### src/rtl/if_prefetch_stage_if.sv
// ----------------------------------------------------------------------------
// if_prefetch_stage_if
// Groups the fetch-stage bus signals: the redirect request from a later
// stage, the instruction-memory request/response pair and the valid/ready
// delivery channel towards the ID stage.
//   master : the fetch stage (drives mem_req/mem_addr and the out_* channel)
//   slave  : the environment (memory, branch unit, ID stage)
// ----------------------------------------------------------------------------
interface if_prefetch_stage_if #(
  parameter int unsigned ADDR_WIDTH = 32,
  parameter int unsigned INST_WIDTH = 32
);
  logic                  branch_taken;
  logic [ADDR_WIDTH-1:0] branch_address;
  logic                  mem_req;
  logic [ADDR_WIDTH-1:0] mem_addr;
  logic [INST_WIDTH-1:0] mem_rdata;
  logic                  out_valid;
  logic                  out_ready;
  logic [INST_WIDTH-1:0] out_inst;
  logic [ADDR_WIDTH-1:0] out_pc;

  modport master (
    input  branch_taken, branch_address, mem_rdata, out_ready,
    output mem_req, mem_addr, out_valid, out_inst, out_pc
  );

  modport slave (
    output branch_taken, branch_address, mem_rdata, out_ready,
    input  mem_req, mem_addr, out_valid, out_inst, out_pc
  );
endinterface

### src/rtl/if_prefetch_stage.sv
// ----------------------------------------------------------------------------
// if_prefetch_stage
// Instruction-fetch stage with a prefetch FIFO. Sequential fetches are issued
// to a synchronous memory with a fixed one-cycle read latency; every response
// is stored with its next-sequential PC and handed to ID over valid/ready.
// A taken branch empties the buffer, drops any arriving response and
// redirects fetch to branch_address.
// Ports:
//   clk        : clock, all state changes on the rising edge
//   rst        : synchronous active-high reset
//   bus        : if_prefetch_stage_if.master (redirect, memory, ID channel)
//   fifo_count : current number of buffered entries
// ----------------------------------------------------------------------------
module if_prefetch_stage #(
  parameter int unsigned           ADDR_WIDTH = 32,
  parameter int unsigned           INST_WIDTH = 32,
  parameter int unsigned           FIFO_DEPTH = 4,
  parameter logic [ADDR_WIDTH-1:0] RESET_PC   = '0,
  parameter logic [ADDR_WIDTH-1:0] PC_STEP    = ADDR_WIDTH'(4),
  localparam int unsigned          CNT_W      = $clog2(FIFO_DEPTH + 1),
  localparam int unsigned          PTR_W      = $clog2(FIFO_DEPTH)
) (
  input  logic                 clk,
  input  logic                 rst,
  if_prefetch_stage_if.master  bus,
  output logic [CNT_W-1:0]     fifo_count
);

  localparam logic [CNT_W:0]   DEPTH_C  = (CNT_W + 1)'(FIFO_DEPTH);
  localparam logic [PTR_W-1:0] LAST_PTR = PTR_W'(FIFO_DEPTH - 1);

  logic [ADDR_WIDTH-1:0] fetch_pc_r;
  logic [ADDR_WIDTH-1:0] issued_addr_r;
  logic                  inflight_r;
  logic [PTR_W-1:0]      rd_ptr_r;
  logic [PTR_W-1:0]      wr_ptr_r;
  logic [CNT_W-1:0]      count_r;
  logic [INST_WIDTH-1:0] inst_mem_r [FIFO_DEPTH];
  logic [ADDR_WIDTH-1:0] pc_mem_r   [FIFO_DEPTH];

  logic                  valid_s;
  logic                  pop_s;
  logic                  push_s;
  logic                  issue_s;
  logic [CNT_W:0]        pending_s;

  // Circular pointer advance; depth need not be a power of two.
  function automatic logic [PTR_W-1:0] ptr_next(input logic [PTR_W-1:0] p);
    if (p == LAST_PTR) begin
      return '0;
    end else begin
      return p + PTR_W'(1);
    end
  endfunction

  // Handshake and issue decisions for the current cycle.
  always_comb begin
    valid_s   = (count_r != '0) & ~bus.branch_taken & ~rst;
    pop_s     = valid_s & bus.out_ready;
    push_s    = inflight_r & ~bus.branch_taken & ~rst;
    // Slots already claimed (stored + in flight) after this cycle's pop; a
    // new request is allowed only if its response is sure to find room.
    pending_s = {1'b0, count_r} + {{CNT_W{1'b0}}, inflight_r}
              - {{CNT_W{1'b0}}, pop_s};
    issue_s   = ~rst & ~bus.branch_taken & (pending_s < DEPTH_C);
  end

  assign bus.mem_req   = issue_s;
  assign bus.mem_addr  = fetch_pc_r;
  assign bus.out_valid = valid_s;
  assign bus.out_inst  = inst_mem_r[rd_ptr_r];
  assign bus.out_pc    = pc_mem_r[rd_ptr_r];
  assign fifo_count    = count_r;

  // Fetch PC, in-flight tracking, pointers and occupancy.
  always_ff @(posedge clk) begin
    if (rst) begin
      fetch_pc_r    <= RESET_PC;
      issued_addr_r <= '0;
      inflight_r    <= 1'b0;
      rd_ptr_r      <= '0;
      wr_ptr_r      <= '0;
      count_r       <= '0;
    end else if (bus.branch_taken) begin
      fetch_pc_r <= bus.branch_address;
      inflight_r <= 1'b0;
      rd_ptr_r   <= '0;
      wr_ptr_r   <= '0;
      count_r    <= '0;
    end else begin
      if (issue_s) begin
        fetch_pc_r    <= fetch_pc_r + PC_STEP;
        issued_addr_r <= fetch_pc_r;
        inflight_r    <= 1'b1;
      end else begin
        inflight_r    <= 1'b0;
      end
      if (push_s) begin
        wr_ptr_r <= ptr_next(wr_ptr_r);
      end
      if (pop_s) begin
        rd_ptr_r <= ptr_next(rd_ptr_r);
      end
      case ({push_s, pop_s})
        2'b10:   count_r <= count_r + CNT_W'(1);
        2'b01:   count_r <= count_r - CNT_W'(1);
        default: count_r <= count_r;
      endcase
    end
  end

  // Entry storage; contents need no reset because count gates visibility.
  always_ff @(posedge clk) begin
    if (push_s) begin
      inst_mem_r[wr_ptr_r] <= bus.mem_rdata;
      pc_mem_r[wr_ptr_r]   <= issued_addr_r + PC_STEP;
    end
  end

  if_prefetch_stage_chk #(
    .FIFO_DEPTH (FIFO_DEPTH),
    .CNT_W      (CNT_W)
  ) u_chk (
    .clk   (clk),
    .rst   (rst),
    .push  (push_s),
    .pop   (pop_s),
    .count (count_r)
  );

endmodule

// ----------------------------------------------------------------------------
// if_prefetch_stage_chk
// Property checker: a response must never be pushed into a full buffer
// without a simultaneous pop.
// ----------------------------------------------------------------------------
module if_prefetch_stage_chk #(
  parameter int unsigned FIFO_DEPTH = 4,
  parameter int unsigned CNT_W      = 3
) (
  input logic             clk,
  input logic             rst,
  input logic             push,
  input logic             pop,
  input logic [CNT_W-1:0] count
);
  localparam logic [CNT_W-1:0] FULL_C = CNT_W'(FIFO_DEPTH);

  // Overflow guard on the prefetch buffer.
  a_no_overflow: assert property (@(posedge clk) disable iff (rst)
    !(push && !pop && (count == FULL_C)));
endmodule

### src/flat_wrapper.sv
// flat-port wrapper written by rule: the top's interface ports become plain ports
module if_prefetch_stage_flat 
#(
  parameter int unsigned           ADDR_WIDTH = 32,
  parameter int unsigned           INST_WIDTH = 32,
  parameter int unsigned           FIFO_DEPTH = 4,
  parameter logic [ADDR_WIDTH-1:0] RESET_PC   = '0,
  parameter logic [ADDR_WIDTH-1:0] PC_STEP    = ADDR_WIDTH'(4),
  localparam int unsigned          CNT_W      = $clog2(FIFO_DEPTH + 1),
  localparam int unsigned          PTR_W      = $clog2(FIFO_DEPTH)
)
  (clk, rst, fifo_count, bus_branch_taken, bus_branch_address, bus_mem_rdata, bus_out_ready, bus_mem_req, bus_mem_addr, bus_out_valid, bus_out_inst, bus_out_pc);
  if_prefetch_stage_if #(.ADDR_WIDTH(ADDR_WIDTH), .INST_WIDTH(INST_WIDTH)) bus_i ();
  input  logic clk;
  input  logic rst;
  output logic [CNT_W-1:0] fifo_count;
  input wire logic [$bits(bus_i.branch_taken)-1:0] bus_branch_taken;
  input wire logic [$bits(bus_i.branch_address)-1:0] bus_branch_address;
  input wire logic [$bits(bus_i.mem_rdata)-1:0] bus_mem_rdata;
  input wire logic [$bits(bus_i.out_ready)-1:0] bus_out_ready;
  output wire logic [$bits(bus_i.mem_req)-1:0] bus_mem_req;
  output wire logic [$bits(bus_i.mem_addr)-1:0] bus_mem_addr;
  output wire logic [$bits(bus_i.out_valid)-1:0] bus_out_valid;
  output wire logic [$bits(bus_i.out_inst)-1:0] bus_out_inst;
  output wire logic [$bits(bus_i.out_pc)-1:0] bus_out_pc;
  assign bus_i.branch_taken = bus_branch_taken;
  assign bus_i.branch_address = bus_branch_address;
  assign bus_i.mem_rdata = bus_mem_rdata;
  assign bus_i.out_ready = bus_out_ready;
  assign bus_mem_req = bus_i.mem_req;
  assign bus_mem_addr = bus_i.mem_addr;
  assign bus_out_valid = bus_i.out_valid;
  assign bus_out_inst = bus_i.out_inst;
  assign bus_out_pc = bus_i.out_pc;
  if_prefetch_stage #(.ADDR_WIDTH(ADDR_WIDTH), .INST_WIDTH(INST_WIDTH), .FIFO_DEPTH(FIFO_DEPTH), .RESET_PC(RESET_PC), .PC_STEP(PC_STEP)) u_core (.clk(clk), .rst(rst), .bus(bus_i), .fifo_count(fifo_count));
endmodule
### config.mk
export PLATFORM = asap7
export DESIGN_NAME = if_prefetch_stage_flat
export DESIGN_NICKNAME = d
export VERILOG_FILES = /design/src/rtl/if_prefetch_stage_if.sv /design/src/rtl/if_prefetch_stage.sv /design/src/flat_wrapper.sv
export SDC_FILE = /design/constraint.sdc
export NUM_CORES = 1
export LEC_CHECK = 0
export BUFFER_PORTS_ARGS = -buffer_cell BUFx2_ASAP7_75t_R
export CAP_MARGIN = 15
export CELL_PAD_IN_SITES_DETAIL_PLACEMENT = 0
export CELL_PAD_IN_SITES_GLOBAL_PLACEMENT = 2
export CORE_MARGIN = 1
export CORE_UTILIZATION = 42
export CORNER = BC
export DETAILED_ROUTE_END_ITERATION = 10
export MAX_ROUTING_LAYER = M5
export PLACE_DENSITY_LB_ADDON = 0.1
export SYNTH_ARGS = -nofsm -noshare
export SYNTH_HDL_FRONTEND = slang
export SYNTH_SLANG_ARGS = --single-unit
### constraint.sdc
# times in ps, capacitances in fF
create_clock -name clk -period 460 [get_ports clk]
set_input_delay 69 -clock clk [delete_from_list [all_inputs] [get_ports clk]]
set_output_delay 69 -clock clk [all_outputs]
set_load 2 [all_outputs]
### asap7_excerpts/config.mk
# From asap7/config.mk (excerpt)
# A value set with ?= is a default, which the design's own settings replace.
export DONT_USE_CELLS          = *x1p*_ASAP7* *xp*_ASAP7*
export DONT_USE_CELLS          += SDF* ICG*
export IO_PLACER_H             ?= M4
export IO_PLACER_V             ?= M5
export PLACE_DENSITY ?= 0.60
export MIN_ROUTING_LAYER       ?= M2
export MIN_CLK_ROUTING_LAYER   ?= M4
export MAX_ROUTING_LAYER       ?= M7
### asap7_excerpts/tech.lef
# From asap7/lef/asap7_tech_1x_201209.lef (excerpt)
LAYER M1
  TYPE ROUTING ;
  DIRECTION VERTICAL ;
  PITCH 0.036 ;
  WIDTH 0.018 ;
END M1
LAYER M2
  TYPE ROUTING ;
  DIRECTION HORIZONTAL ;
  WIDTH 0.018 ;
  PITCH 0.045 0.036 ;
END M2
LAYER M3
  TYPE ROUTING ;
  DIRECTION VERTICAL ;
  PITCH 0.036 ;
  WIDTH 0.018 ;
END M3
LAYER M4
  TYPE ROUTING ;
  DIRECTION HORIZONTAL ;
  PITCH 0.048 ;
  WIDTH 0.024 ;
END M4
LAYER M5
  TYPE ROUTING ;
  DIRECTION VERTICAL ;
  PITCH 0.048 ;
  WIDTH 0.024 ;
END M5
LAYER M6
  TYPE ROUTING ;
  DIRECTION HORIZONTAL ;
  PITCH 0.064 ;
  WIDTH 0.032 ;
END M6
LAYER M7
  TYPE ROUTING ;
  DIRECTION VERTICAL ;
  PITCH 0.064 ;
  WIDTH 0.032 ;
  TYPE ROUTING ;
  DIRECTION VERTICAL ;
END M7
# From asap7/lef/asap7sc7p5t_28_R_1x_220121a.lef (excerpt)
SITE asap7sc7p5t
  CLASS CORE ;
  SIZE 0.054 BY 0.270 ;
END asap7sc7p5t
### asap7_excerpts/setRC.tcl
# From asap7/setRC.tcl (excerpt)
# kohm/um and fF/um, for estimates until the routed wires are extracted.
set_layer_rc -layer M2 -resistance 4.62311E-02 -capacitance 1.84542E-01
set_layer_rc -layer M3 -resistance 3.63251E-02 -capacitance 1.53955E-01
set_layer_rc -layer M4 -resistance 2.03083E-02 -capacitance 1.89434E-01
set_layer_rc -layer M5 -resistance 1.93005E-02 -capacitance 1.71593E-01
set_layer_rc -layer M6 -resistance 1.18619E-02 -capacitance 1.76146E-01
set_layer_rc -layer M7 -resistance 1.25311E-02 -capacitance 1.47030E-01
set_wire_rc -signal -resistance 3.23151E-02 -capacitance 1.73323E-01
set_wire_rc -clock -resistance 5.13971E-02 -capacitance 1.44549E-01
### asap7_excerpts/cells.lib
/* An excerpt, not the whole library; the values are those that the flow read. It holds, for a
   selection of cell families, the type with the most total area after synthesis of the first run.
   Some cells of the worst setup path after synthesis of the first run are included. Delay tables
   are given for some arcs of that path. Further tables are examples, with their first few index
   points only. All files have the units and conditions of the first. Everything else is left out.
   */
/* asap7/lib/NLDM/asap7sc7p5t_AO_RVT_FF_nldm_211120.lib.gz */
library (asap7sc7p5t_AO_RVT_FF_nldm_211120) {
  delay_model : table_lookup;
  capacitive_load_unit (1,ff);
  leakage_power_unit : "1pW";
  time_unit : "1ps";
  voltage_unit : "1V";
  input_threshold_pct_fall : 50;
  input_threshold_pct_rise : 50;
  nom_temperature : 0;
  nom_voltage : 0.77;
  output_threshold_pct_fall : 50;
  output_threshold_pct_rise : 50;
  slew_lower_threshold_pct_fall : 10;
  slew_lower_threshold_pct_rise : 10;
  slew_upper_threshold_pct_fall : 90;
  slew_upper_threshold_pct_rise : 90;
  operating_conditions (PVT_0P77V_0C) {
    process : 1;
    temperature : 0;
    voltage : 0.77;
  }
  power_lut_template (power_template_7x7_x1) {
    variable_1 : input_transition_time;
    variable_2 : total_output_net_capacitance;
  }
  cell (AO21x1_ASAP7_75t_R) {
    area : 0.08748;
    leakage_power () {
      value : 82.0151;
    }
    pin (Y) {
      direction : output;
      function : "(A1 * A2) + (B)";
      max_capacitance : 46.08;
      internal_power () {
        related_pin : "B";
        when : "(!A1 * !A2)";
        rise_power (power_template_7x7_x1) {
          index_1 ("5, 10, 20");
          index_2 ("0.72, 1.44, 2.88");
          values ( \
            "0.124563, 0.130423, 0.135505", \
            "0.118582, 0.123404, 0.128664", \
            "0.11508, 0.119451, 0.125006" \
          );
        }
      }
    }
    pin (A1) {
      direction : input;
      capacitance : 0.620008;
      rise_capacitance : 0.620008;
      fall_capacitance : 0.611597;
    }
    pin (A2) {
      direction : input;
      capacitance : 0.634173;
      rise_capacitance : 0.634173;
      fall_capacitance : 0.634001;
    }
    pin (B) {
      direction : input;
      capacitance : 0.634463;
      rise_capacitance : 0.626818;
      fall_capacitance : 0.634463;
    }
  }
}
/* asap7/lib/NLDM/asap7sc7p5t_INVBUF_RVT_FF_nldm_220122.lib.gz */
library (asap7sc7p5t_INVBUF_RVT_FF_nldm_211120) {
  lu_table_template (delay_template_7x7_x1) {
    variable_1 : input_net_transition;
    variable_2 : total_output_net_capacitance;
  }
  cell (BUFx12f_ASAP7_75t_R) {
    area : 0.26244;
    pin (Y) {
      direction : output;
      function : "A";
      max_capacitance : 368.64;
      timing () {
        related_pin : "A";
        timing_sense : positive_unate;
        timing_type : combinational;
        cell_fall (delay_template_7x7_x1) {
          index_1 ("5, 10, 20, 40, 80, 160, 320");
          index_2 ("5.76, 11.52, 23.04, 46.08, 92.16, 184.32, 368.64");
          values ( \
            "12.252, 13.9989, 16.9135, 22.1278, 31.9075, 51.2091, 89.6831", \
            "13.8548, 15.603, 18.5397, 23.7199, 33.5404, 52.8436, 91.3182", \
            "16.8647, 18.6264, 21.5805, 26.7748, 36.5894, 55.8234, 94.3049", \
            "21.2243, 23.0763, 26.1282, 31.413, 41.3017, 60.529, 99.0054", \
            "27.3667, 29.3252, 32.5475, 37.9913, 47.9343, 67.343, 105.668", \
            "35.987, 38.1467, 41.6004, 47.2449, 57.2506, 76.5994, 115.15", \
            "48.4865, 50.9096, 54.6943, 60.816, 71.0482, 90.4158, 128.824" \
          );
        }
      }
    }
    pin (A) {
      direction : input;
      capacitance : 2.60175;
      rise_capacitance : 2.60175;
      fall_capacitance : 2.59691;
    }
  }
  cell (INVx5_ASAP7_75t_R) {
    area : 0.10206;
    pin (Y) {
      direction : output;
      function : "!A";
      max_capacitance : 184.32;
      timing () {
        related_pin : "A";
        timing_sense : negative_unate;
        timing_type : combinational;
        cell_fall (delay_template_7x7_x1) {
          index_1 ("5, 10, 20, 40, 80, 160, 320");
          index_2 ("2.88, 5.76, 11.52, 23.04, 46.08, 92.16, 184.32");
          values ( \
            "4.2963, 5.71274, 8.4638, 13.9009, 24.7266, 46.3062, 89.5788", \
            "5.29277, 7.09776, 9.98421, 15.3838, 26.2442, 47.8153, 91.0923", \
            "6.59726, 9.01964, 12.7441, 18.609, 29.4191, 51.0346, 94.1429", \
            "8.20061, 11.4463, 16.4159, 24.1455, 35.9509, 57.5018, 100.536", \
            "10.0308, 14.3484, 21.0467, 31.2758, 46.7958, 70.3923, 113.808", \
            "11.8806, 17.6703, 26.6137, 40.3296, 61.1463, 92.1672, 139.782", \
            "12.97, 20.6171, 32.727, 51.0755, 79, 120.344, 182.372" \
          );
        }
      }
    }
    pin (A) {
      direction : input;
      capacitance : 3.22842;
      rise_capacitance : 3.22842;
      fall_capacitance : 3.22213;
    }
  }
}
/* asap7/lib/NLDM/asap7sc7p5t_SIMPLE_RVT_FF_nldm_211120.lib.gz */
library (asap7sc7p5t_SIMPLE_RVT_FF_nldm_250407) {
  cell (NOR2x1_ASAP7_75t_R) {
    area : 0.08748;
    cell_leakage_power : 45.8729;
    leakage_power () {
      value : 45.8729;
    }
    pin (Y) {
      direction : output;
      function : "(!A * !B)";
      max_capacitance : 46.08;
    }
    pin (A) {
      direction : input;
      capacitance : 1.08944;
      rise_capacitance : 1.05275;
      fall_capacitance : 1.08944;
    }
    pin (B) {
      direction : input;
      capacitance : 1.10419;
      rise_capacitance : 1.10419;
      fall_capacitance : 1.10223;
    }
  }
}
/* asap7/lib/NLDM/asap7sc7p5t_SEQ_RVT_FF_nldm_220123.lib */
library (asap7sc7p5t_SEQ_RVT_FF_nldm_220123) {
  power_lut_template (passive_power_template_7x1) {
    variable_1 : input_transition_time;
  }
  cell (DFFHQNx1_ASAP7_75t_R) {
    area : 0.2916;
    leakage_power () {
      value : 150.698;
    }
    pin (QN) {
      direction : output;
      function : "IQN";
      max_capacitance : 46.08;
    }
    pin (CLK) {
      direction : input;
      capacitance : 0.52201;
      rise_capacitance : 0.517449;
      fall_capacitance : 0.52201;
      internal_power () {
        when : "(!D * !QN)";
        fall_power (passive_power_template_7x1) {
          index_1 ("5, 10, 20");
          values ( \
            "0.729938, 0.724046, 0.718802" \
          );
        }
      }
    }
    pin (D) {
      direction : input;
      capacitance : 0.62135;
      rise_capacitance : 0.62135;
      fall_capacitance : 0.619256;
    }
    ff (IQN,IQNN) {
      clocked_on : "CLK";
      next_state : "!D";
    }
  }
}
== After elaboration in Yosys (flattened, before gate mapping) ==
Memories as Yosys holds them, arrays and structs flattened. A register that Yosys moved wholly into a read port is not among the register bits.
Cells that the tools add are included.
Widths: inputs -> output; s select.

* Bitwise logic cells: 9
* Multiplexer cells: 12
* $add $sub $neg: 8
* Equality and inequality tests: 4
* $mul: 0
* Reduce and logical (&&, ||, !) cells: 5
* Order comparisons: 1
* Shifts and indexed selects: 0
* Divide/modulo/power cells: 0

{| class="wikitable"
|+ Operator list
! kind !! count
|-
| $add 32x3->32 const B || 2
|-
| $mux 32 || 2
|-
| $mux 2 || 6
|-
| $and 1x1->1 || 7
|-
| $eq 2x2->1 const B || 3
|-
| $pmux 3 s2 || 1
|-
| $add 2x1->2 const B || 2
|-
| $add 3x1->4 || 1
|-
| $lt 4x3->1 const B || 1
|-
| $reduce_bool 2->1 || 2
|-
| $sub 4x1->4 || 1
|-
| $add 3x1->3 const B || 1
|-
| $mux 1 || 3
|-
| $reduce_bool 3->1 || 1
|-
| $sub 3x1->3 const B || 1
|-
| $eq 2x1->1 const B || 1
|-
| $not 1->1 || 2
|-
| $reduce_and 2->1 || 1
|-
| $reduce_or 2->1 || 1
|}

* Latch bits: 0
* Memories: 2
* Bits in read-only memories: 0
* Bits in writable memories: 256
* Input bits: 68
* Output and inout port bits: 101
* Flip-flop bits (word level): 72

{| class="wikitable"
|+ Memories
! memory !! depth !! width !! rd ports !! clocked after Yosys merged registers in !! write ports !! RTL line !! RTL
|-
| u_core.inst_mem_r || 4 || 32 || 1 || 1 || 1 || if_prefetch_stage.sv:38 || <nowiki>logic [INST_WIDTH-1:0] inst_mem_r [FIFO_DEPTH];</nowiki>
|-
| u_core.pc_mem_r || 4 || 32 || 1 || 1 || 1 || if_prefetch_stage.sv:39 || <nowiki>logic [ADDR_WIDTH-1:0] pc_mem_r [FIFO_DEPTH];</nowiki>
|}

== Depth between registers and ports, before layout ==
Gate-level depths: netlist of the first run.

* Depth after elaboration: 9
* Gate-level depth with buffers: 11
* Depth with buffers taken out: 7

== Worst setup path before layout of the first run ==
No wires, ideal clock.

* Path kind: input-to-output
* From: input port bus_out_ready
* To: output port bus_mem_req
* Stages: 8
* Slack: 184.1 ps
* Data arrival time: 206.9 ps
* Cell sequence: BUFx6f -> OR3x1 -> AOI22x1 -> OR2x2 -> BUFx6f -> INVx5 -> BUFx12f -> BUFx3

* Longest elaborated chain between the ends: 4

{| class="wikitable"
|+ Ends and longest elaborated chain
! what !! RTL line !! RTL
|-
| from (decl) || flat_wrapper.sv:20 || <nowiki>input wire logic [$bits(bus_i.out_ready)-1:0] bus_out_ready;</nowiki>
|-
| $and 1x1->1 || if_prefetch_stage.sv:59 || <nowiki>pop_s = valid_s & bus.out_ready;</nowiki>
|-
| $sub 4x1->4 || if_prefetch_stage.sv:64 || <nowiki>- {{CNT_W{1'b0}}, pop_s};</nowiki>
|-
| $lt 4x3->1 || if_prefetch_stage.sv:65 || <nowiki>issue_s = ~rst & ~bus.branch_taken & (pending_s < DEPTH_C);</nowiki>
|-
| $and 1x1->1 || if_prefetch_stage.sv:65 ||
|-
| to (decl) || flat_wrapper.sv:21 || <nowiki>output wire logic [$bits(bus_i.mem_req)-1:0] bus_mem_req;</nowiki>
|}

No other way between the ends.

== Cells and area after synthesis of the first run, for the excerpt's cell types ==
{| class="wikitable"
|+ Cells by type
! library cell !! count !! area (um2)
|-
| DFFHQNx1 || 330 || 96.228
|-
| AO21x1 || 369 || 32.280
|-
| NOR2x1 || 201 || 17.583
|-
| BUFx12f || 3 || 0.787
|-
| INVx5 || 1 || 0.102
|-
| other types (36) || 921 || 80.817
|-
| all cells || 1825 || 227.798
|}

== Slew, load and delay along the worst setup path after synthesis of the first run ==
No wires, ideal clock.

* Path kind: input-to-output
* Input arrival: 69.0 ps

{| class="wikitable"
|+ Arcs
! library cell !! timing arc !! transitions !! input transition (ps) !! fanout !! load (fF) !! cell delay (ps) !! arrival at the output (ps)
|-
| BUFx6f || A to Y || fall to fall || 0.0 || 8 || 5.43 || 11.4 || 80.4
|-
| OR3x1 || C to Y || fall to fall || 8.0 || 2 || 1.64 || 23.4 || 103.9
|-
| AOI22x1 || B1 to Y || fall to rise || 13.1 || 9 || 5.91 || 24.6 || 128.5
|-
| OR2x2 || B to Y || rise to rise || 42.2 || 1 || 1.33 || 21.8 || 150.3
|-
| BUFx6f || A to Y || rise to rise || 8.6 || 7 || 7.40 || 14.8 || 165.1
|-
| INVx5 || A to Y || rise to fall || 10.8 || 5 || 7.05 || 7.9 || 173.0
|-
| BUFx12f || A to Y || fall to fall || 9.8 || 10 || 8.40 || 14.6 || 187.6
|-
| BUFx3 || A to Y || fall to fall || 7.8 || 10 || 7.99 || 19.3 || 206.9
|}

* Data arrival time: 206.9 ps
* Required time: 391.0 ps
* Slack: 184.1 ps

==> out/results.txt, run 1 <==
status: completed
wire per inst: 2.33 µm
Worst Reg-to-Reg Cells: 7
RR Startpoint: u_core.inflight_r
row count: 85
hold buffer count at CTS: 0
final slew viol count: 0
Internal: 1.90 mW
Die Y: 25.3 µm
DRC viols: 0
critical path capture point type: output pin
total track usage: 11.7%
Final HPWL DP: 3210 µm
final wirelength: 4870 µm
Initial Utilization: 42.7%
P_leak: 159 nW
cts bufs inserted: 19
Syn Area/Cell: 0.125 µm²
Layout area overhead: 7.21%
Area after DPL: 237 µm²
Clk pwr share: 32.3%
Pwr Total: 2.55 mW
Final ANT Viol Nets: 0
final instance area: 244 µm²
pin count of the biggest net entering global routing: 83
PortBufs: 168
combinational power share: 16.9%
ys flop type: DFFHQNx1
global-route M4 utilization: 1.95%
routing usage on M3: 17.9%
final core occ: 45.8%
Diodes inserted: 0
Crit Path Category: reg -> out
unrepaired setup endpoints after global routing: no
postcts setup bufs: 0
Flop pwr share: 50.8%
Cells after Synth: 1825
Clk Tree Root Cell: BUFx8
Final Hold Violating Endpoints: 0
sw frac: 25.3%
most used routing layer: M2
reg2reg setup slack: 183 ps
Synth Warn #: 1
Tightest Hold Check Type: in -> reg
routing usage on M2: 22.6%
vias in the first global route: 13.7k
Pre-Repair DR Iteration Count: 4
Vias: 15.0k
Psw: 0.646 mW
Horiz. Die Dim: 25.3 µm
area of the core: 533 µm²
number of gates resized after CTS: 0
Slew headroom: 44.0%
total grt overflow: 0
CTS Buffer Depth: 3
die area: 639 µm²
Slowest-stage cell, CP: DFFHQNx3
worst reg2reg endpoint: u_core.bus.mem_addr[15]
final setup margin: 81.3 ps
worst-path fanout max: 52
first-pass GRT wire length: 7520 µm
register area: 96.3 µm²
Synth Net Count: 1893
PD cells: 10400 nW/µm²
multi-input logic area: 112 µm²
#FFs+latches synth: 330
hold path endpoint: u_core.bus.mem_addr[12]
Post-Syn Area: 228 µm²
H-tree Lvls: 1
Inst Count DP: 2055
share of cells above drive strength 1: 29.5%
# nets final: 1974
delay of the slowest cell on the worst path: 88 ps
worst skew pair latency: 69 ps
ys async rst share: 0%
post-route minimum period: 379 ps
CTS tree: done
Setup TNS Final: 0 ps
endpoints failing setup: 0
Worst-Margin Slew: 179 ps
worst-path cell chain: BUFx6f, OA211x2, AO21x1, BUFx2
reported max-cap violation count: 0
Critical Path Start Type: register
peak supply drop: 3.34 mV
final critical-path share of the clock period: 82.3%
f_max: 2.64 GHz
routability cong.: 0.583
IO Count: 169
worst hold slack: 12.8 ps
sequential cell area fraction in the yosys report: 42.2%
hold path depth: 2
Synth cell types: 41
FILL cells: 2789
Clock Sinks: 330
DRT iter0 DRCs: 346
Vias per Instance: 7.21
pre-CTS setup slack: 135 ps
post-route non-filler standard cell count: 2086
arrival time worst endpoint: 310 ps
Clock Skews: 6.71 ps
hold_sp: bus_branch_address[12]
CTS clk-pin slew, worst paths: 13 ps
WP data required: 391 ps
[power by group through the flow]
| stage | Sequential (mW) | Combinational (mW) | Clock, mW |
|---|---|---|---|
| after detailed placement | 1.33 | 0.433 | 0 |
| final | 1.30 | 0.431 | 0.823 |
| after floorplan | 1.32 | 0.344 | 0 |
| after CTS | 1.30 | 0.435 | 0.836 |
| after global routing | 1.30 | 0.456 | 0.866 |
| after global placement | 1.33 | 0.432 | 0 |
[kinds of logic after synthesis]
kind of cell	count (synthesis)	share of synthesized area, %
AOI/OAI and AO/OA	562	24.2
xor gates and xnor gates	34	2.42
buffers and inverters	329	8.63
DFF	330	42.2
and+or+nand+nor	570	22.5
[state kept, by name (all words and copies together), names as in the netlist, named ones only]
| signal | cells |
|---|---|
| u_core.rd_ptr_r | 2 |
| u_core.pc_mem_r | 128 |
| u_core.fifo_count | 3 |
| u_core.wr_ptr_r | 2 |
| u_core.inflight_r | 1 |
| u_core.bus.mem_addr | 32 |
| u_core.issued_addr_r | 32 |
| u_core.inst_mem_r | 128 |
[layout by cell type (no fill, tap or decap), drive strengths merged]
cell and n:
AO21 373, DFFHQN 330, BUF 227, NOR2 202, INV 193, AND2 140, NAND2 110, OA211 100
OR3 38, OA21 32, XNOR2 25, OR4 21, OR2 18, AND3 16, AO32 13, AOI21 11
OAI21 11, XOR2 9, AND4 9, OR5 8, AOI211 7, AO22 6, NOR3 5, AO221 3
AOI22 2, NAND3 2, AO222 1, OA31 1, AO31 1, AND5 1, OAI22 1
[cell type report]
type / instances / area share [%]
clock buffer: 29 / 2.95
clock inverter: 2 / 0.0716
inverter: 191 / 3.44
multi-input combinational: 1166 / 45.9
sequential: 330 / 39.4
tap: 170 / 2.03
timing repair buffer: 198 / 6.23
[metal layers]
layer | vias up | wire (µm) | share of wire, %
M6 | 0 | 0 | 0
M4 | 103 | 298 | 6.1
M7 | - | 0 | 0
M5 | 0 | 93 | 1.9
M2 | 8221 | 2220 | 46
M1 | 6173 | - | -
M3 | 534 | 2260 | 46
[synth_stat cells, types with 9 or more instances]
master	n	area share, %
AND2x2	140	5.4
AND3x1	16	0.61
AND4x1	9	0.40
AO21x1	369	14
AO32x1	13	0.67
AOI21x1	11	0.56
BUFx2	117	3.7
BUFx3	12	0.46
DFFHQNx1	330	42
INVx1	190	3.6
NAND2x1	110	4.2
NOR2x1	201	7.7
OA211x2	100	5.1
OA21x2	32	1.4
OAI21x1	11	0.56
OR2x2	18	0.69
OR3x1	36	1.4
OR4x1	21	0.94
XNOR2x2	21	1.5
XOR2x2	9	0.63
[worst max-delay path by stage]
stage | startpoint | cells after the start | endpoint | slack, ps
finish | register | 4 | bus_out_inst[6] | 81
global route | register | 4 | bus_out_inst[6] | 71
CTS | register | 5 | bus_out_pc[20] | 87
detailed placement | rst | 6 | u_core.inst_mem_r[3][28] | 135
global placement | rst | 6 | u_core.pc_mem_r[3][6] | 139
floorplan | bus_out_ready | 8 | bus_mem_req | 184
[worst max-delay path: cells and delay by family, from the launching register on]
family / cells / cell delay (ps)
flops: 1 / 88
buf+inv: 2 / 61
compound gates: 2 / 50
Power figures use the tool's default switching activity.
==> run 2: changes to the inputs <==
- ABC_AREA: default -> 1
- CORE_UTILIZATION: 42 -> 35
- clock period: 460 -> 310 ps (I/O delays scaled with it)
==> run 2 against run 1 <==
Clock power up 64%. Worst hold slack worse by 10 ps. Wire length up 8.0%. Die area grew 19%. Global-route usage down 1.3 points. Non-clock buffer count rose by 72. Synthesized cell count rose by 1.5%. Clock skew grew 1.9 ps. Sequential share of layout area is 2.3 points lower. Cell area up 6.1%. First-iteration DRC count shrank 36%. Register-to-register slack worse by 140 ps. Largest power group unchanged.
==> out/results.txt, run 2 <==
final slew viol count: 0 (unchanged)
PD cells: 14800 nW/µm² (+42%)
status: completed
Syn Area/Cell: 0.124 µm² (-0.66%)
critical path capture point type: output pin
H-tree Lvls: 1 (unchanged)
Post-Syn Area: 230 µm² (+0.81%)
Diodes inserted: 0 (unchanged)
CTS tree: done
Clock Skews: 8.61 ps (+1.90 ps)
unrepaired setup endpoints after global routing: yes
ys async rst share: 0% (unchanged)
IO Count: 169 (unchanged)
final instance area: 259 µm² (+6.1%)
routability cong.: 0.565 (-3.0%)
Tightest Hold Check Type: in -> reg
top-count cell post-synth: AO21x1
wire per inst: 2.32 µm (-0.74%)
Synth Net Count: 1920 (+1.4%)
share of cells above drive strength 1: 22.2% (-7.4 points)
FILL cells: 3390 (+22%)
synth cell count leaders: AO21x1, DFFHQNx1, NOR2x1, INVx1, NAND2x1
vias in the first global route: 14.6k (+6.8%)
Synth cell types: 25 (-39%)
#FFs+latches synth: 330 (unchanged)
worst-path fanout max: 19 (-63%)
top cell type's share of synthesized area: 41.9% (-0.34 points)
top post-synthesis cells by area: DFFHQNx1, AO21x1, NOR2x1, AOI21x1, NAND2x1
Final HPWL DP: 3400 µm (+6.2%)
Final Hold Violating Endpoints: 0 (unchanged)
Area after DPL: 243 µm² (+2.8%)
commonest non-fill, non-tap cells in the layout: AO21x1, DFFHQNx1, NOR2x1
f_max: 3.33 GHz
sequential cell area fraction in the yosys report: 41.9% (-0.34 points)
Final ANT Viol Nets: 0 (unchanged)
RR Startpoint: u_core.fifo_count[1]
WP data required: 264 ps (-128 ps)
reported max-cap violation count: 0 (unchanged)
CTS clk-pin slew, worst paths: 15 ps (+2 ps)
DRT iter0 DRCs: 222 (-36%)
Cells after Synth: 1852 (+1.5%)
endpoints failing setup: 0 (unchanged)
Top Registers: u_core.inst_mem_r: 128 flops, u_core.pc_mem_r: 128 flops
Initial Utilization: 35.4% (-7.3 points)
PortBufs: 168 (unchanged)
# nets final: 2087 (+5.7%)
final critical-path share of the clock period: 96.8%
DRC viols: 0 (unchanged)
Pre-Repair DR Iteration Count: 4 (unchanged)
Slew headroom: 46.3% (+2.3 points)
final core occ: 40.0% (-5.9 points)
Clk Tree Root Cell: BUFx8
area of the core: 648 µm² (+22%)
most common cell after layout, fill and taps aside: AO21x1
Die Y: 27.6 µm (+9.2%)
worst skew pair latency: 71 ps (+2 ps)
P_leak: 164 nW (+2.8%)
Pwr Total: 3.84 mW (+51%)
Synth Warn #: 1 (unchanged)
area leader, netlist: DFFHQNx1
row count: 94 (+11%)
post-route minimum period: 300 ps
cts bufs inserted: 20 (+1)
first-pass GRT wire length: 7930 µm (+5.5%)
hold_sp: bus_branch_taken
worst hold slack: 2.57 ps (-10.3 ps)
arrival time worst endpoint: 253 ps (-56 ps)
Crit Path Category: reg -> out
CTS Buffer Depth: 3 (unchanged)
Vias: 15.3k (+1.7%)
Clock Sinks: 330 (unchanged)
Layout area overhead: 12.8%
Horiz. Die Dim: 27.6 µm (+9.2%)
pin count of the biggest net entering global routing: 111 (+34%)
final wirelength: 5260 µm (+8.0%)
ys flop type: DFFHQNx1
total track usage: 10.4% (-1.3 points)
die area: 763 µm² (+19%)
Setup TNS Final: 0 ps (unchanged)
total grt overflow: 0 (unchanged)
Worst-Margin Slew: 172 ps (-7.44 ps)
Critical Path Start Type: register
Vias per Instance: 6.74 (-6.5%)
peak supply drop: 5.20 mV (+56%)
[run 2: cell families after synthesis]
family / after synthesis / synth area share (%)
AND/OR/NAND/NOR: 522 / 20.6
AO/OA/AOI/OAI: 690 / 28.4
flip-flops: 330 / 41.9
buffers and inverters: 279 / 6.99
XOR/XNOR: 31 / 2.17
[run 2: power by group]
part | internal (mW) | total (mW) | switching, mW
registers | 1.76 | 1.84 | 0.0818
clock network | 0.750 | 1.35 | 0.596
logic | 0.350 | 0.653 | 0.303
[run 2: area by class of cell]
class | instances | area [µm²] | area share [%]
clock inverter | 3 | 0.496 | 0.191
timing repair inverter | 1 | 0.0875 | 0.0338
inverter | 153 | 6.91 | 2.67
sequential | 330 | 96.2 | 37.1
timing repair buffer | 270 | 22.7 | 8.75
tap | 236 | 6.88 | 2.66
clock buffer | 33 | 8.31 | 3.21
multi-input combinational | 1243 | 118 | 45.4
[run 2: stage by stage]
stage               setup WS [ps]  cells
global placement             47.8   2164
floorplan                    68.2   1852
global route                -1.38   2269
detailed placement           45.6   2164
CTS                         -1.99   2256
finish                       10.0   2269
[run 2: repair_timing]
action,CTS,global route
endpoints found under the setup margin,57,58
gates cloned,0,7
gates resized for setup,7,27
hold endpoints to repair,150,0
pin swaps,0,6
setup buffers,1,6
hold buffers,55,0
[run 2: path summary, 6_finish.rpt]
check | end | cells past startpoint | slack [ps]
setup / recovery | bus_out_pc[6] | 7 | 10
hold / removal | u_core.fifo_count[2] | 3 | 3
setup reg to reg | u_core.bus.mem_addr[24] | 10 | 47
hold reg to reg | u_core.issued_addr_r[6] | 1 | 40
[run 2: worst max-delay path, cell delays in order, from the launching register on]
cell and delay (ps):
DFFHQNx2 53, BUFx6f 21, INVx11 7, BUFx12f 23
AO21x1 16, AO21x1 18, NAND2x1 10, BUFx2 16
[run 2: metal layers]
layer  vias to the layer above  share of wire [%]  GRT usage (%)  wire length (µm)
M4                         130                4.6           1.37               241
M7                           -                  0              -                 0
M5                           0                2.6           1.38               137
M1                        6358                  -              -                 -
M3                         467                 49           17.2              2600
M6                           0                  0              -                 0
M2                        8338                 43           18.8              2280
==> run 3: changes to the inputs <==
- clock period: 310 -> 265 ps (I/O delays scaled with it)
==> run 3 against run 2 <==
The run now ends with negative setup slack unresolved. Register-to-register slack got worse by 33 ps. Combinational power grew 25%. Highest routed layer unchanged. Non-clock buffer count up 92. Die area is the same. Worst setup slack got worse by 28 ps. Sequential power rose by 17%. Via count grew 4.0%. Cell area rose by 4.9%. Worst hold slack gained 3.9 ps. Largest cell class unchanged. First-iteration DRC count grew 14%.
==> out/results.txt, run 3 (synthesis gave the netlist of run 2 again) <==
wire per inst: 2.37 µm (+2.3%)
cts bufs inserted: 20 (unchanged)
worst-path fanout max: 7 (-12)
Internal: 3.41 mW (+19%)
routability cong.: 0.568 (+0.48%)
commonest non-fill, non-tap cells in the layout: AO21x1, DFFHQNx1, NOR2x1
most common cell after layout, fill and taps aside: AO21x1
DRT iter0 DRCs: 253 (+14%)
Slew headroom: 48.8% (+2.5 points)
P_leak: 183 nW (+12%)
PD cells: 16900 nW/µm² (+14%)
Clock Skews: 6.77 ps (-1.84 ps)
DRC viols: 0 (unchanged)
Worst-Margin Slew: 164 ps (-7.98 ps)
first-pass GRT wire length: 8400 µm (+6.0%)
Final HPWL DP: 3400 µm (about the same)
total track usage: 11.3% (+0.85 points)
final setup margin: -18.3 ps (-28.3 ps)
Layout area overhead: 18.3%
unrepaired setup endpoints after global routing: yes
Tightest Hold Check Type: in -> reg
M2 wire length: 2400 µm (+5.5%)
vias in the first global route: 14.9k (+2.3%)
Critical Path Start Type: register
endpoints failing setup: 65 (+65)
Initial Utilization: 35.4% (unchanged)
Clk Tree Root Cell: BUFx8
Crit Path Category: reg -> out
CTS tree: done
Inst Count DP: 2179 (+0.69%)
area of the core: 648 µm² (unchanged)
pin count of the biggest net entering global routing: 83 (-25%)
Psw: 1.18 mW (+20%)
Pre-Repair DR Iteration Count: 4 (unchanged)
final wirelength: 5600 µm (+6.5%)
final core occ: 41.9% (+2.0 points)
Diodes inserted: 0 (unchanged)
CTS clk-pin slew, worst paths: 13 ps (-2 ps)
sw frac: 25.7% (+0.16 points)
total grt overflow: 0 (unchanged)
H-tree Lvls: 1 (unchanged)
arrival time worst endpoint: 244 ps (-10 ps)
reported max-cap violation count: 0 (unchanged)
Flop pwr share: 46.9% (-1.1 points)
failing checks: negative setup slack
peak supply drop: 6.30 mV (+21%)
WP data required: 225 ps (-38 ps)
wire length on M3: 2790 µm (+7.2%)
worst skew pair latency: 70 ps (about the same)
Top Registers: u_core.inst_mem_r: 128 flops, u_core.pc_mem_r: 128 flops
Vias: 15.9k (+4.0%)
Final Hold Violating Endpoints: 0 (unchanged)
post-route minimum period: 283 ps
CTS Buffer Depth: 3 (unchanged)
post-route non-filler standard cell count: 2361 (+4.1%)
row count: 94 (unchanged)
final critical-path share of the clock period: 107%
# nets final: 2179 (+4.4%)
IO Count: 169 (unchanged)
critical path capture point type: output pin
status: finished with violations
FILL cells: 3361 (-0.86%)
PortBufs: 168 (unchanged)
Horiz. Die Dim: 27.6 µm (unchanged)
combinational power share: 17.7% (+0.7 points)
final slew viol count: 0 (unchanged)
Clk pwr share: 35.4% (+0.4 points)
worst hold slack: 6.48 ps (+3.90 ps)
f_max: 3.53 GHz
DR WL M4: 250 µm (+3.7%)
Clock Sinks: 330 (unchanged)
Die Y: 27.6 µm (unchanged)
die area: 763 µm² (unchanged)
Vias per Instance: 6.74 (about the same)
share of cells above drive strength 1: 25.7% (+3.6 points)
Final ANT Viol Nets: 0 (unchanged)
Top Layer Used: M5
run 3: repair_timing:
| item | CTS | global route |
|---|---|---|
| hold endpoints to repair | 155 | 0 |
| gates resized for setup | 91 | 26 |
| setup buffers | 29 | 6 |
| hold buffers | 95 | 0 |
| gates cloned | 15 | 1 |
| pin swaps | 25 | 35 |
| setup endpoints to repair | 65 | 65 |
run 3: final timing paths:
kind / from / endpoint / slack, ps / cells after the start
max: register / bus_out_inst[15] / -18 / 8
min: bus_branch_address[24] / u_core.bus.mem_addr[24] / 6 / 5
max reg2reg: u_core.fifo_count[0] / u_core.bus.mem_addr[14] / 14 / 10
min reg2reg: u_core.bus.mem_addr[10] / u_core.issued_addr_r[10] / 40 / 1
run 3: cell type report:
class,count,area (µm²),share of cell area (%)
Sequential cell,330,96.3,35.4
Timing Repair inverter,1,0.117,0.0429
Inverter,153,6.91,2.54
Tap cell,236,6.88,2.53
Clock inverter,4,0.685,0.252
Timing Repair Buffer,362,34.8,12.8
Clock buffer,32,8.49,3.12
Multi-Input combinational cell,1243,118,43.3
run 3: metrics by stage:
step           cell area (µm²)  setup slack, ps  power [mW]  TNS [ps]
2_1_floorplan              230             36.7        2.78         0
3_3_place_gp               246             18.7        2.98         0
3_5_place_dp               246             17.7        2.98         0
4_1_cts                    270            -23.2        4.63     -1109
5_1_grt                    272            -29.4        4.72     -1589
6_report                   272            -18.3        4.59      -909
run 3: routing by layer:
layer | track usage [%] | up-vias
M7 | - | -
M2 | 20.6 | 8690
M1 | - | 6541
M4 | 1.33 | 125
M3 | 18.5 | 547
M5 | 1.60 | 0
M6 | - | 0
run 3: power groups by stage:
| stage | logic, mW | clock network, mW | registers (mW) |
|---|---|---|---|
| 6_report | 0.813 | 1.63 | 2.15 |
| 3_3_place_gp | 0.762 | 0 | 2.21 |
| 3_5_place_dp | 0.764 | 0 | 2.21 |
| 5_1_grt | 0.856 | 1.71 | 2.16 |
| 2_1_floorplan | 0.574 | 0 | 2.20 |
| 4_1_cts | 0.816 | 1.66 | 2.15 |
run 3: worst max-delay path: stages (launching register included):
cell	delay, ps
DFFHQNx2	42
BUFx6f	18
BUFx6f	15
BUFx12f	12
BUFx16f	18
AO21x1	16
AO21x1	17
NAND2x1	12
BUFx3	15
